[src/rtl/block_token_emitter_pkg.sv]
// Shared definitions for the begin/end block token emitter: token codes,
// ASCII constants and per-token character counts.
package block_token_emitter_pkg;

   localparam int unsigned IDX_W  = 3;
   localparam int unsigned CHAR_W = 8;

   typedef enum logic [1:0] {
      TOK_SPACE = 2'b00,
      TOK_BEGIN = 2'b01,
      TOK_END   = 2'b10,
      TOK_PAD   = 2'b11
   } token_e;

   localparam logic [CHAR_W-1:0] ASCII_SPACE = 8'h20;
   localparam logic [CHAR_W-1:0] ASCII_B     = 8'h62;
   localparam logic [CHAR_W-1:0] ASCII_D     = 8'h64;
   localparam logic [CHAR_W-1:0] ASCII_E     = 8'h65;
   localparam logic [CHAR_W-1:0] ASCII_G     = 8'h67;
   localparam logic [CHAR_W-1:0] ASCII_I     = 8'h69;
   localparam logic [CHAR_W-1:0] ASCII_N     = 8'h6E;
   localparam logic [CHAR_W-1:0] CASE_OFFSET = 8'h20;

   localparam logic [IDX_W-1:0] LEN_SPACE = 3'd1;
   localparam logic [IDX_W-1:0] LEN_BEGIN = 3'd6;
   localparam logic [IDX_W-1:0] LEN_END   = 3'd4;
   localparam logic [IDX_W-1:0] LEN_PAD   = 3'd2;

   // Index of the final character (always the trailing space) of a token
   function automatic logic [IDX_W-1:0] tok_last(input token_e tok);
      logic [IDX_W-1:0] len;
      case (tok)
         TOK_BEGIN: len = LEN_BEGIN;
         TOK_END:   len = LEN_END;
         TOK_PAD:   len = LEN_PAD;
         default:   len = LEN_SPACE;
      endcase
      return len - IDX_W'(1);
   endfunction

endpackage

[src/rtl/block_token_rom.sv]
// Combinational character table: (token, index) -> ASCII character plus a
// flag marking the token's final character.
module block_token_rom
   import block_token_emitter_pkg::*;
#(
   parameter bit               UPPER     = 1'b0,
   parameter logic [CHAR_W-1:0] FILL_CHAR = 8'h78
) (
   input  token_e             token,
   input  logic [IDX_W-1:0]   idx,
   output logic [CHAR_W-1:0]  char_c,
   output logic               last_c
);

   logic [CHAR_W-1:0] base;
   logic              is_letter;

   always_comb begin
      base      = ASCII_SPACE;
      is_letter = 1'b0;
      case (token)
         TOK_BEGIN: begin
            is_letter = 1'b1;
            case (idx)
               3'd0:    base = ASCII_B;
               3'd1:    base = ASCII_E;
               3'd2:    base = ASCII_G;
               3'd3:    base = ASCII_I;
               3'd4:    base = ASCII_N;
               default: is_letter = 1'b0;
            endcase
         end
         TOK_END: begin
            is_letter = 1'b1;
            case (idx)
               3'd0:    base = ASCII_E;
               3'd1:    base = ASCII_N;
               3'd2:    base = ASCII_D;
               default: is_letter = 1'b0;
            endcase
         end
         // Fill character is passed through untouched, never case-folded
         TOK_PAD: begin
            if (idx == 3'd0) base = FILL_CHAR;
         end
         default: base = ASCII_SPACE;
      endcase

      char_c = (UPPER && is_letter) ? base - CASE_OFFSET : base;
      last_c = (idx == tok_last(token));
   end

endmodule

[src/rtl/block_token_emitter.sv]
// Turns BEGIN/END/PAD/SPACE commands into a space-separated ASCII character
// stream and tracks block nesting depth and balance.
module block_token_emitter
   import block_token_emitter_pkg::*;
#(
   parameter int unsigned       DEPTH_W   = 8,
   parameter bit                UPPER     = 1'b0,
   parameter logic [CHAR_W-1:0] FILL_CHAR = 8'h78
) (
   input  logic               clk,
   input  logic               reset,
   input  logic               cmd_valid,
   input  logic [1:0]         cmd,
   output logic               cmd_ready,
   output logic [CHAR_W-1:0]  out_char,
   output logic               out_valid,
   input  logic               out_ready,
   output logic [DEPTH_W-1:0] depth,
   output logic               err,
   output logic               balanced
);

   typedef enum logic {IDLE, EMIT} state_e;

   localparam logic [DEPTH_W-1:0] DEPTH_MAX = '1;

   state_e             state_q, state_d;
   token_e             tok_q, tok_d;
   logic [IDX_W-1:0]   idx_q, idx_d;
   logic               last_q, last_d;
   logic [DEPTH_W-1:0] depth_d;
   logic               err_d, cmd_ready_d, out_valid_d;
   logic [CHAR_W-1:0]  out_char_d;
   logic               load;
   logic [CHAR_W-1:0]  rom_char;
   logic               rom_last;

   // Table is addressed by the next token/index so the character lands in a register
   block_token_rom #(
      .UPPER     (UPPER),
      .FILL_CHAR (FILL_CHAR)
   ) u_rom (
      .token  (tok_d),
      .idx    (idx_d),
      .char_c (rom_char),
      .last_c (rom_last)
   );

   always_ff @(posedge clk) begin
      if (reset) begin
         state_q   <= IDLE;
         tok_q     <= TOK_SPACE;
         idx_q     <= '0;
         last_q    <= 1'b0;
         depth     <= '0;
         err       <= 1'b0;
         cmd_ready <= 1'b1;
         out_valid <= 1'b0;
         out_char  <= '0;
      end else begin
         state_q   <= state_d;
         tok_q     <= tok_d;
         idx_q     <= idx_d;
         last_q    <= last_d;
         depth     <= depth_d;
         err       <= err_d;
         cmd_ready <= cmd_ready_d;
         out_valid <= out_valid_d;
         out_char  <= out_char_d;
      end
   end

   always_comb begin
      state_d     = state_q;
      tok_d       = tok_q;
      idx_d       = idx_q;
      depth_d     = depth;
      err_d       = err;
      cmd_ready_d = cmd_ready;
      out_valid_d = out_valid;
      load        = 1'b0;

      case (state_q)
         IDLE: begin
            if (cmd_valid) begin
               tok_d       = token_e'(cmd);
               idx_d       = '0;
               state_d     = EMIT;
               cmd_ready_d = 1'b0;
               out_valid_d = 1'b1;
               load        = 1'b1;
               // Error tokens still emit their characters; depth saturates
               if (tok_d == TOK_BEGIN) begin
                  if (depth != DEPTH_MAX) depth_d = depth + DEPTH_W'(1);
                  else                    err_d   = 1'b1;
               end else if (tok_d == TOK_END) begin
                  if (depth != '0) depth_d = depth - DEPTH_W'(1);
                  else             err_d   = 1'b1;
               end
            end
         end
         EMIT: begin
            if (out_ready) begin
               if (last_q) begin
                  state_d     = IDLE;
                  cmd_ready_d = 1'b1;
                  out_valid_d = 1'b0;
               end else begin
                  idx_d = idx_q + IDX_W'(1);
                  load  = 1'b1;
               end
            end
         end
         default: state_d = IDLE;
      endcase

      out_char_d = load ? rom_char : out_char;
      last_d     = load ? rom_last : last_q;
   end

   assign balanced = (depth == '0) && !err;

endmodule
[config.mk]
export PLATFORM = asap7
export DESIGN_NAME = block_token_emitter
export DESIGN_NICKNAME = d
export VERILOG_FILES = /design/src/rtl/block_token_emitter_pkg.sv /design/src/rtl/block_token_rom.sv /design/src/rtl/block_token_emitter.sv
export SDC_FILE = /design/constraint.sdc
export NUM_CORES = 1
export LEC_CHECK = 0
export BUFFER_PORTS_ARGS = -buffer_cell BUFx2_ASAP7_75t_R
export CAP_MARGIN = 20
export CORE_MARGIN = 1.5
export CORE_UTILIZATION = 40
export CORNER = TC
export CTS_CLUSTER_SIZE = 24
export DETAILED_ROUTE_END_ITERATION = 8
export SLEW_MARGIN = 10
export SYNTH_ARGS = -nofsm -noshare
export SYNTH_HDL_FRONTEND = slang
export SYNTH_SLANG_ARGS = --single-unit
[constraint.sdc]
# times in ps, capacitances in fF
create_clock -name clk -period 390 [get_ports clk]
set_clock_uncertainty 15 [all_clocks]
set_input_delay 58.5 -clock clk [delete_from_list [all_inputs] [get_ports clk]]
set_output_delay 58.5 -clock clk [all_outputs]
set_load 2 [all_outputs]
======== Word level (Yosys, flattened, before mapping) ========
Cells that the tools add are included.
storage, ports and cells
  flip-flop bits (word level) ............. 26
  bits of input ports ..................... 6
  output and inout bits ................... 20
  logic and storage cells ................. 74
cells by class
  $add $sub $neg .......................... 4
  equal/unequal tests ..................... 17
  mux-type cells .......................... 33
  bitwise gates (word level) .............. 1
  reduce and logical (&&, ||, !) cells .... 10
operator list
  cell                                                                 number
  7-bit one-hot mux with 5 select lines                                1
  8-bit two-way mux                                                    4
  8-bit one-hot mux with 3 select lines                                1
  7-bit one-hot mux with 3 select lines                                1
  1-bit two-way mux                                                    14
  5-bit AND reduction                                                  2
  3-bit two-way mux                                                    3
  3-bit one-hot mux with 3 select lines                                1
  8-bit by 1-bit adder with 8-bit output (second input constant)       1
  8-bit zero test                                                      1
  2-bit != test (second input constant)                                4
  8-bit != test (second input constant)                                1
  1-bit one-hot mux with 2 select lines                                4
  8-bit nonzero test                                                   1
  8-bit by 1-bit subtractor with 8-bit output (second input constant)  1
  7-bit two-way mux                                                    1
  2-bit == test (second input constant)                                3
  3-bit by 2-bit == test with 1-bit output (second input constant)     2
  3-bit one-hot mux with 2 select lines                                1
  2-bit by 1-bit == test with 1-bit output (second input constant)     2
  2-bit two-way mux                                                    2
  2-bit by 1-bit != test with 1-bit output (second input constant)     2
  2-bit nonzero test                                                   2
  3-bit by 1-bit adder with 3-bit output (second input constant)       1
  other kinds (9)                                                      9

======== Logic depth before layout (Yosys ltp) ========
Gate-level depths: netlist (run 1).
  word-level depth ........................ 7
  mapped depth ............................ 9

======== Modules after synthesis ========
From an unflattened synthesis (run 1), not the netlist that was laid out.
unflattened totals
  cells, all modules ...................... 210
  area total of the unflattened synthesis .. 24.596 µm²
modules (own cells, without submodules)
  module               times used  cells an instance  area an instance (µm²)  seq. area each (µm²)
  block_token_emitter  1           172                21.083                  7.582
  block_token_rom      1           38                 3.514                   0.000

======== Worst setup path after synthesis (run 1) ========
Ideal clock, no wire load.
  path kind ............................... reg-to-reg
  start point ............................. register depth[1]
  end point ............................... register depth[4]
  library setup time ...................... 20.6 ps
  arrival time ............................ 295.9 ps
  required time ........................... 354.4 ps
  setup slack ............................. 58.5 ps
  stages on the path, launching flop included .. 8
  path buffers ............................ 1
  period minus slack after synthesis ...... 331.5 ps
  path through ............................ DFFHQNx1 > OR4x1 > OR5x1 > OA211x2 > BUFx6f > OA21x2 > XNOR2x1 > NOR2x2
on the way
  longest elaborated chain between the ends .. 4
  elaborated cells between the ends (all ways) .. 11
  classes of those cells .................. 2 x add/sub; 2 x eq/ne; 4 x mux; 3 x reduce/logical
RTL lines
  element                                      line                       RTL
  start, declared                              block_token_emitter.sv:18  output logic [DEPTH_W-1:0] depth,
  start signal, assigned                       block_token_emitter.sv:65  depth <= depth_d;
  8-bit by 1-bit subtractor with 8-bit output  block_token_emitter.sv:97  if (depth != '0) depth_d = depth - DEPTH_W'(1);
  8-bit two-way mux                            block_token_emitter.sv:97
  8-bit two-way mux                            block_token_emitter.sv:96  end else if (tok_d == TOK_END) begin
  8-bit two-way mux                            block_token_emitter.sv:93  if (tok_d == TOK_BEGIN) begin
Several ways; a longest one is shown, not always the timed one. The select of a mux whose other input is x is not followed.
A chain may end at the register's enable or synchronous reset.

======== Worst setup path in the final report (run 1) ========
  start point ............................. register depth[4]
  end point ............................... register depth[2]
on the way
  longest elaborated chain between the ends .. 3
  elaborated cells between the ends (all ways) .. 5
  classes of those cells .................. 2 x eq/ne; 3 x reduce/logical
RTL lines
  element                                                                                          line
  8-bit != test or 8-bit nonzero test (tied branches)                                              block_token_emitter.sv:94, block_token_emitter.sv:97
  2-bit by 1-bit != test with 1-bit output (no source line) or 2-bit nonzero test (tied branches)  --
  5-bit AND reduction (no source line) *                                                           --
Every way passes the cells marked *; elsewhere a longest branch is shown, timed or not.

==> summary.txt, run 1 <==
Clocking
  – CTS H-tree depth: 1
  – Clk pin slew, worst setup/hold paths: 50 ps
  – Clock Latency Late Sink: 53 ps
  – Clock root buffer: BUFx2
  – CTS Buffer Depth: 2
  – CTS Hold Buffers Added: 0
  – Num Clock Sinks: 25
  – CTS tree: built
  – # Post-CTS Setup Buffers: 0
  – CTS resizes: 0
  – Clock buffer count from CTS: 3

Yosys
  – Sequential share of the synthesized area: 29.78%
  – Number of synthesized register bits: 25
  – Netlist Area Pre-Place: 24.48 um^2
  – Netlist cell types: 35
  – Syn_nets: 207
  – Post-Syn Instances: 200
  – Post-synthesis area per instance: 0.1224 um^2
  – Ys Warns: 1
  – Post-synth top area share: 29.78%
  – Predominant post-synthesis flop cell: DFFHQNx1
  – Ys async rst share: 0%
  – Post-synth top area cell: DFFHQNx1
  – Cells taking the most area after synthesis: DFFHQNx1, OA21x2, NOR2x1, INVx1, AOI21x1

STA
  – Min Tclk post-route: 323.8 ps
  – RSZ-0062 raised after global routing: false
  – Final hold violations: 0
  – Slew @ Worst Pin: 156.5 ps
  – Final critical-path share of the clock period: 83.03%
  – Worst rel slew slack: 51.09%
  – Final setup violation count: 0
  – Setup TNS: 0 ps
  – Slew Limit Fails: 0
  – FMAX: 3.088 GHz

Die
  – Die area: 117.1 um^2
  – Die outline height: 10.82 um
  – Core area: 58.79 um^2
  – Initial cell density of the core: 41.64%
  – FP Rows: 28
  – I/O pins: 26
  – Die width: 10.82 um

Power and ir drop
  – Power density cells: 8750 mW/mm^2
  – Design Power: 0.2446 mW
  – Maximum vdd drop: 3.223 mV
  – Static Leak: 24.83 nW

Worst setup path
  – CP Launch Type: register
  – Worst path bufs/invs: 0
  – Critical Path RT: 413 ps
  – Crit path max-delay family: simple AND/OR/NAND/NOR gates
  – WS Path Type: register to register
  – Worst path arrival time: 347 ps
  – Crit-path max cell delay: 66 ps
  – Worst setup EP type: register
  – Worst path slowest cell: DFFHQNx1
  – Crit-path max FO: 10
  – Crit path cell chain: OR4x1 > OR5x1 > OA211x2 > AND2x4 > XNOR2x1 > NOR2x2

Routing
  – Starting DRC count in detailed routing: 47
  – Routed Antenna Nets: 0
  – Total wire length: 437 um
  – Remaining DRCs: 0
  – Total iterations of the first detailed-routing run: 2
  – Vias per cell: 6.165
  – DR WL/cell: 1.572 um
  – Routed via count: 1,714

Min path
  – HP Class: input pin to register

Outcome
  – Status: completed

Layout
  – Share of cells above drive strength 1: 38.74%
  – Diodes inserted: 0
  – Final nets: 230
  – Area growth syn-to-layout: 14.17%

Job
  – Max capacitance violation total: 0

Placement
  – GPL Wtd Cong: 0.5364
  – DPL Wire Length: 341.4 um
  – # port buffers: 24

Global routing
  – Vias in the first global route: 1,610
  – Largest net degree at the start of global routing: 25
  – Overall global routing resource usage: 4.866%
  – GR Overflow Total: 0
  – First-pass GRT wire length: 727 um
[tightest hold or removal path, cell delays in order]
cell and delay [ps]:
BUFx2 18, AOI21x1 16, OAI21x1 9
[cells in the mapped netlist (3+ instances only)]
library cell and n:
AND4x1 5, OA21x2 20, OAI21x1 6, AND4x2 3
BUFx2 9, AO21x1 8, XNOR2x1 5, OR3x1 5
AND3x1 6, XNOR2x2 4, DFFHQNx1 25, NAND2x1 8
NOR2x2 5, BUFx6f 3, AOI21x1 10, NOR2x1 15
OA211x2 4, AND2x2 7, INVx1 28
[final timing paths]
path	from	to	slack [ps]	cells after the start
worst max-delay path	depth[4]	depth[2]	66	6
worst min register to register	cmd_ready	cmd_ready	37	1
worst min-delay path	out_ready	cmd_ready	13	3
worst max register to register	depth[4]	depth[2]	66	6
[final cells by class]
class / count / area, um^2
Tie cell: 1 / 0.04374
Multi-Input combinational cell: 131 / 14.59
Inverter: 29 / 1.283
Clock buffer: 4 / 0.6561
Timing Repair Buffer: 32 / 2.449
Tap cell: 56 / 1.633
Fill cell: 342 / 30.84
Sequential cell: 25 / 7.290
[stage by stage]
| stage | cell area, um^2 | setup WS [ps] | cells | hold slack [ps] | util, % |
|---|---|---|---|---|---|
| finish | 27.95 | 66.19 | 278 | 12.94 | 47.54 |
| global route | 27.95 | 55.97 | 278 | 12.09 | 47.54 |
| global placement | 27.29 | 61.25 | 274 | 37.40 | 46.43 |
| CTS | 27.95 | 64.57 | 278 | 13.58 | 47.54 |
| detailed placement | 27.29 | 55.74 | 274 | 37.50 | 46.43 |
| floorplan | 24.48 | 58.54 | 200 | 35.43 | - |
[flip-flops by register name, summed over array words and instances (netlist names)]
name / flops
cmd_ready: 1
depth: 8
err: 1
idx_q: 3
last_q: 1
out_char: 7
out_valid: 1
state_q: 1
tok_q: 2
[layout by cell type (no fill, tap or decap), drive strengths merged, types with 3 or more instances in the layout]
cell type / count
OR3: 5
BUF: 36
NOR2: 20
AOI21: 10
NAND2: 8
OA211: 4
AO21: 8
AND2: 8
AND3: 6
XNOR2: 9
OA21: 20
INV: 29
DFFHQN: 25
AND4: 8
OAI21: 6
OR5: 3
[cells by family (layout without fill, tap and decap cells)]
group / Yosys count / after routing / share of synthesized area, %
AO/OA/AOI/OAI: 54 / 54 / 24.90
XOR/XNOR: 11 / 11 / 7.504
adder cells (fa/ha/maj): 1 / 1 / 0.8338
buffers and inverters: 43 / 65 / 10.42
flip-flops: 25 / 25 / 29.78
other: 1 / 1 / 0.1787
AND/OR/NAND/NOR: 65 / 65 / 26.38
[metal layers]
metal  wire, um  track usage (%)  up-vias
M4           35            1.311       15
M2          189            11.65      920
M3          195            8.902       75
M7            0                0        -
M6            0                0        0
M5           17            1.834        0
M1            -                -      704
[power by group]
part,switching [mW],internal (mW)
sequential,0.00603,0.0862
clock,0.0258,0.0334
combinational,0.0476,0.0456
total,0.0794,0.165
No activity file was read; power rests on OpenSTA's default activity.
==> run 2, diff against run 1 <==
--- a/config.mk
+++ b/config.mk
@@ -5,6 +5,7 @@
 export SDC_FILE = /design/constraint.sdc
 export NUM_CORES = 1
 export LEC_CHECK = 0
+export ABC_AREA = 1
 export BUFFER_PORTS_ARGS = -buffer_cell BUFx2_ASAP7_75t_R
 export CAP_MARGIN = 20
 export CORE_MARGIN = 1.5
==> constraint.sdc (replaced) <==
# times in ps, capacitances in fF
create_clock -name clk -period 270 [get_ports clk]
set_clock_uncertainty 15 [all_clocks]
set_input_delay 40.5 -clock clk [delete_from_list [all_inputs] [get_ports clk]]
set_output_delay 40.5 -clock clk [all_outputs]
set_load 2 [all_outputs]
==> summary.txt, run 2 <==
Outcome
  – Status: complete, but fails checks
  – Failing checks: negative setup slack

STA
  – Setup TNS: -75.31 ps (-75.31 ps)
  – Post-route setup slack: -10.80 ps (-76.99 ps)
  – Slew Limit Fails: 0 (unchanged)
  – Final setup violation count: 13 (+13)
  – Final hold violations: 0 (unchanged)
  – Worst rel slew slack: 69.24% (+18 points)
  – FMAX: 3.561 GHz (+15%)
  – Slew @ Worst Pin: 98.42 ps (-58.10 ps)
  – RSZ-0062 raised after global routing: true
  – Min Tclk post-route: 280.8 ps (-43.01 ps)
  – Final critical-path share of the clock period: 104.0% (+21 points)
  – Min Hold Slack: 10.79 ps (-2.149 ps)

Yosys
  – Netlist Area Pre-Place: 26.77 um^2 (+9.4%)
  – Netlist cell types: 31 (-11%)
  – Most frequent cell after synthesis: INVx1
  – Post-Syn Instances: 232 (+16%)
  – Post-synth top area share: 27.23% (-2.5 points)
  – Predominant post-synthesis flop cell: DFFHQNx1
  – Ys Warns: 1 (unchanged)
  – Syn_nets: 239 (+15%)
  – Post-synth top area cell: DFFHQNx1
  – Cells taking the most area after synthesis: DFFHQNx1, NOR2x1, AOI21x1, NAND2x1, OAI21x1
  – Post-synthesis area per instance: 0.1154 um^2 (-5.7%)
  – Ys async rst share: 0% (unchanged)
  – Top cells by count, synth: INVx1, NOR2x1, DFFHQNx1, AOI21x1, NAND2x1
  – Number of synthesized register bits: 25 (unchanged)
  – Sequential share of the synthesized area: 27.23% (-2.5 points)

Worst setup path
  – R2r endpoint: out_char[0]
  – WS Path Type: register to register
  – R2R depth: 8 (+2)
  – CP Launch Type: register
  – Critical Path RT: 294 ps (-119 ps)
  – Worst setup EP type: register
  – Reg-to-reg setup timing slack: -11 ps (-77 ps)
  – Crit-path max FO: 6 (-4)
  – RR Startpoint: state_q
  – Worst path arrival time: 305 ps (-42 ps)

Layout
  – Post-route cell area: 37.97 um^2 (+36%)
  – Area growth syn-to-layout: 41.83%
  – Final nets: 336 (+46%)
  – Diodes inserted: 0 (unchanged)
  – Most frequent cells in the layout: BUFx3, NOR2x1, INVx1, BUFx2, DFFHQNx1
  – Number of flip-flops in the largest register: 8 (unchanged)
  – Register bank with the most flops: depth
  – Commonest non-fill, non-tap cell in the layout: BUFx3
  – Non-filler cells, final: 386 (+39%)
  – Share of cells above drive strength 1: 50.91% (+12 points)
  – Biggest regs: depth: 8 flops, out_char: 7 flops, idx_q: 3 flops
  – Final core occ: 59.47% (+12 points)

Power and ir drop
  – Power density cells: 9009 mW/mm^2 (+3.0%)
  – Seq pwr share: 37.2% (-0.5 points)
  – Maximum vdd drop: 3.170 mV (-1.6%)
  – Static Leak: 38.65 nW (+56%)
  – Net Sw Frac: 34.63% (+2.2 points)
  – Pint: 0.2235 mW (+35%)
  – Clock share of power: 14.3% (-9.9 points)
  – NetSw: 0.1184 mW (+49%)
  – Comb power frac: 48.5% (+10 points)
  – Design Power: 0.3420 mW (+40%)

Die
  – Die area: 125.0 um^2 (+6.7%)
  – Core area: 63.85 um^2 (+8.6%)
  – Die width: 11.18 um (+3.3%)
  – I/O pins: 26 (unchanged)
  – Initial cell density of the core: 41.93% (+0.29 points)
  – FP Rows: 29 (+3.6%)
  – Die outline height: 11.18 um (+3.3%)

Clocking
  – CTS Buffer Depth: 2 (unchanged)
  – CTS tree: built
  – CTS Hold Buffers Added: 0 (unchanged)
  – Clock root buffer: BUFx2
  – Num Clock Sinks: 25 (unchanged)
  – Clk pin slew, worst setup/hold paths: 42 ps (-8 ps)
  – CTS H-tree depth: 1 (unchanged)
  – Clock Latency Late Sink: 51 ps (-2 ps)
  – Clock buffer count from CTS: 3 (unchanged)

Min path
  – Hold depth: 3 (unchanged)
  – HP Start: reset
  – HP Class: input pin to register
  – Hold Path End: last_q

Job
  – Max capacitance violation total: 0 (unchanged)

Placement
  – # port buffers: 24 (unchanged)
  – GPL Wtd Cong: 0.5554 (+3.5%)
  – DPL Wire Length: 435.9 um (+28%)
  – Area after DPL: 34.95 um^2 (+28%)
  – Dpl cells: 364 (+33%)
  – Setup WS pre-CTS: -16.16 ps (-71.90 ps)

Routing
  – Vias per cell: 5.596 (-9.2%)
  – Total iterations of the first detailed-routing run: 3 (+1)
  – Routed Antenna Nets: 0 (unchanged)
  – Remaining DRCs: 0 (unchanged)
  – DR WL/cell: 1.443 um (-8.2%)
  – Routed via count: 2,160 (+26%)
  – Total wire length: 557 um (+27%)
  – Starting DRC count in detailed routing: 42 (-11%)

Global routing
  – GR Overflow Total: 0 (unchanged)
  – First-pass GRT wire length: 947 um (+30%)
  – Vias in the first global route: 2,153 (+34%)
  – Overall global routing resource usage: 5.713% (+0.85 points)
  – Largest net degree at the start of global routing: 14 (-44%)
run 2: cell types whose count changed after synthesis, sizes merged, moves of 4 or more:
| cell | before | now |
|---|---|---|
| XNOR2 | 9 | 0 |
| OA21 | 20 | 14 |
| OAI21 | 6 | 14 |
| INV | 29 | 40 |
| NOR2 | 20 | 36 |
| BUF | 14 | 7 |
| XOR2 | 2 | 10 |
| NAND3 | 0 | 4 |
| NAND2 | 8 | 23 |
| AOI21 | 10 | 22 |
| AND4 | 8 | 1 |
| OR3 | 5 | 1 |
run 2: cells by family after synthesis:
logic type               share of synthesized area (%)
AO/OA/AOI/OAI                                    25.44
XOR/XNOR                                         5.991
AND/OR/NAND/NOR                                  31.15
other                                           0.1634
flip-flops                                       27.23
buffers and inverters                            9.259
adder cells (fa/ha/maj)                         0.7625
run 2: power by group through the flow:
stage | Combinational (mW) | Sequential, mW | Clock (mW)
CTS | 0.160 | 0.127 | 0.0495
global route | 0.174 | 0.128 | 0.0516
detailed placement | 0.146 | 0.132 | 0
floorplan | 0.0986 | 0.133 | 0
finish | 0.166 | 0.127 | 0.0488
global placement | 0.146 | 0.132 | 0
run 2: layer usage:
metal	up-vias	GRT usage [%]	wire length (um)
M1	919	-	-
M2	1154	13.58	253
M3	76	11.28	260
M4	11	1.969	34
M5	0	0.7333	9
M6	0	0	0
M7	-	0	0
run 2: area by class of cell:
type                       instances  area [um^2]
inverter                          40        1.983
fill                             337        25.88
tie                                1      0.04374
sequential                        25        7.305
multi-input combinational        159        17.71
clock buffer                       4       0.2916
tap                               58        1.691
timing repair buffer              99        8.938
run 2: worst max-delay path, stage by stage (launching register included):
cell	delay (ps)
DFFHQNx2	79
BUFx3	29
INVx1	13
NAND3x1	15
OAI21x1	20
NAND2x1	35
AND3x1	36
OAI21x1	13
AOI21x1	13
run 2: worst max path at each step:
stage	slack (ps)	from	to
after floorplan	-13	state_q	depth[7]
after global placement	-15	state_q	out_char[0]
after detailed placement	-16	state_q	out_char[3]
after CTS	-13	state_q	out_char[0]
after global routing	-22	state_q	out_char[6]
final	-11	state_q	out_char[0]
run 2: what timing repair did:
action / in CTS / in global routing
pin swaps: 9 / 16
gates resized for setup: 10 / 12
endpoints found under the setup margin: 16 / 16
setup buffers: 14 / 5
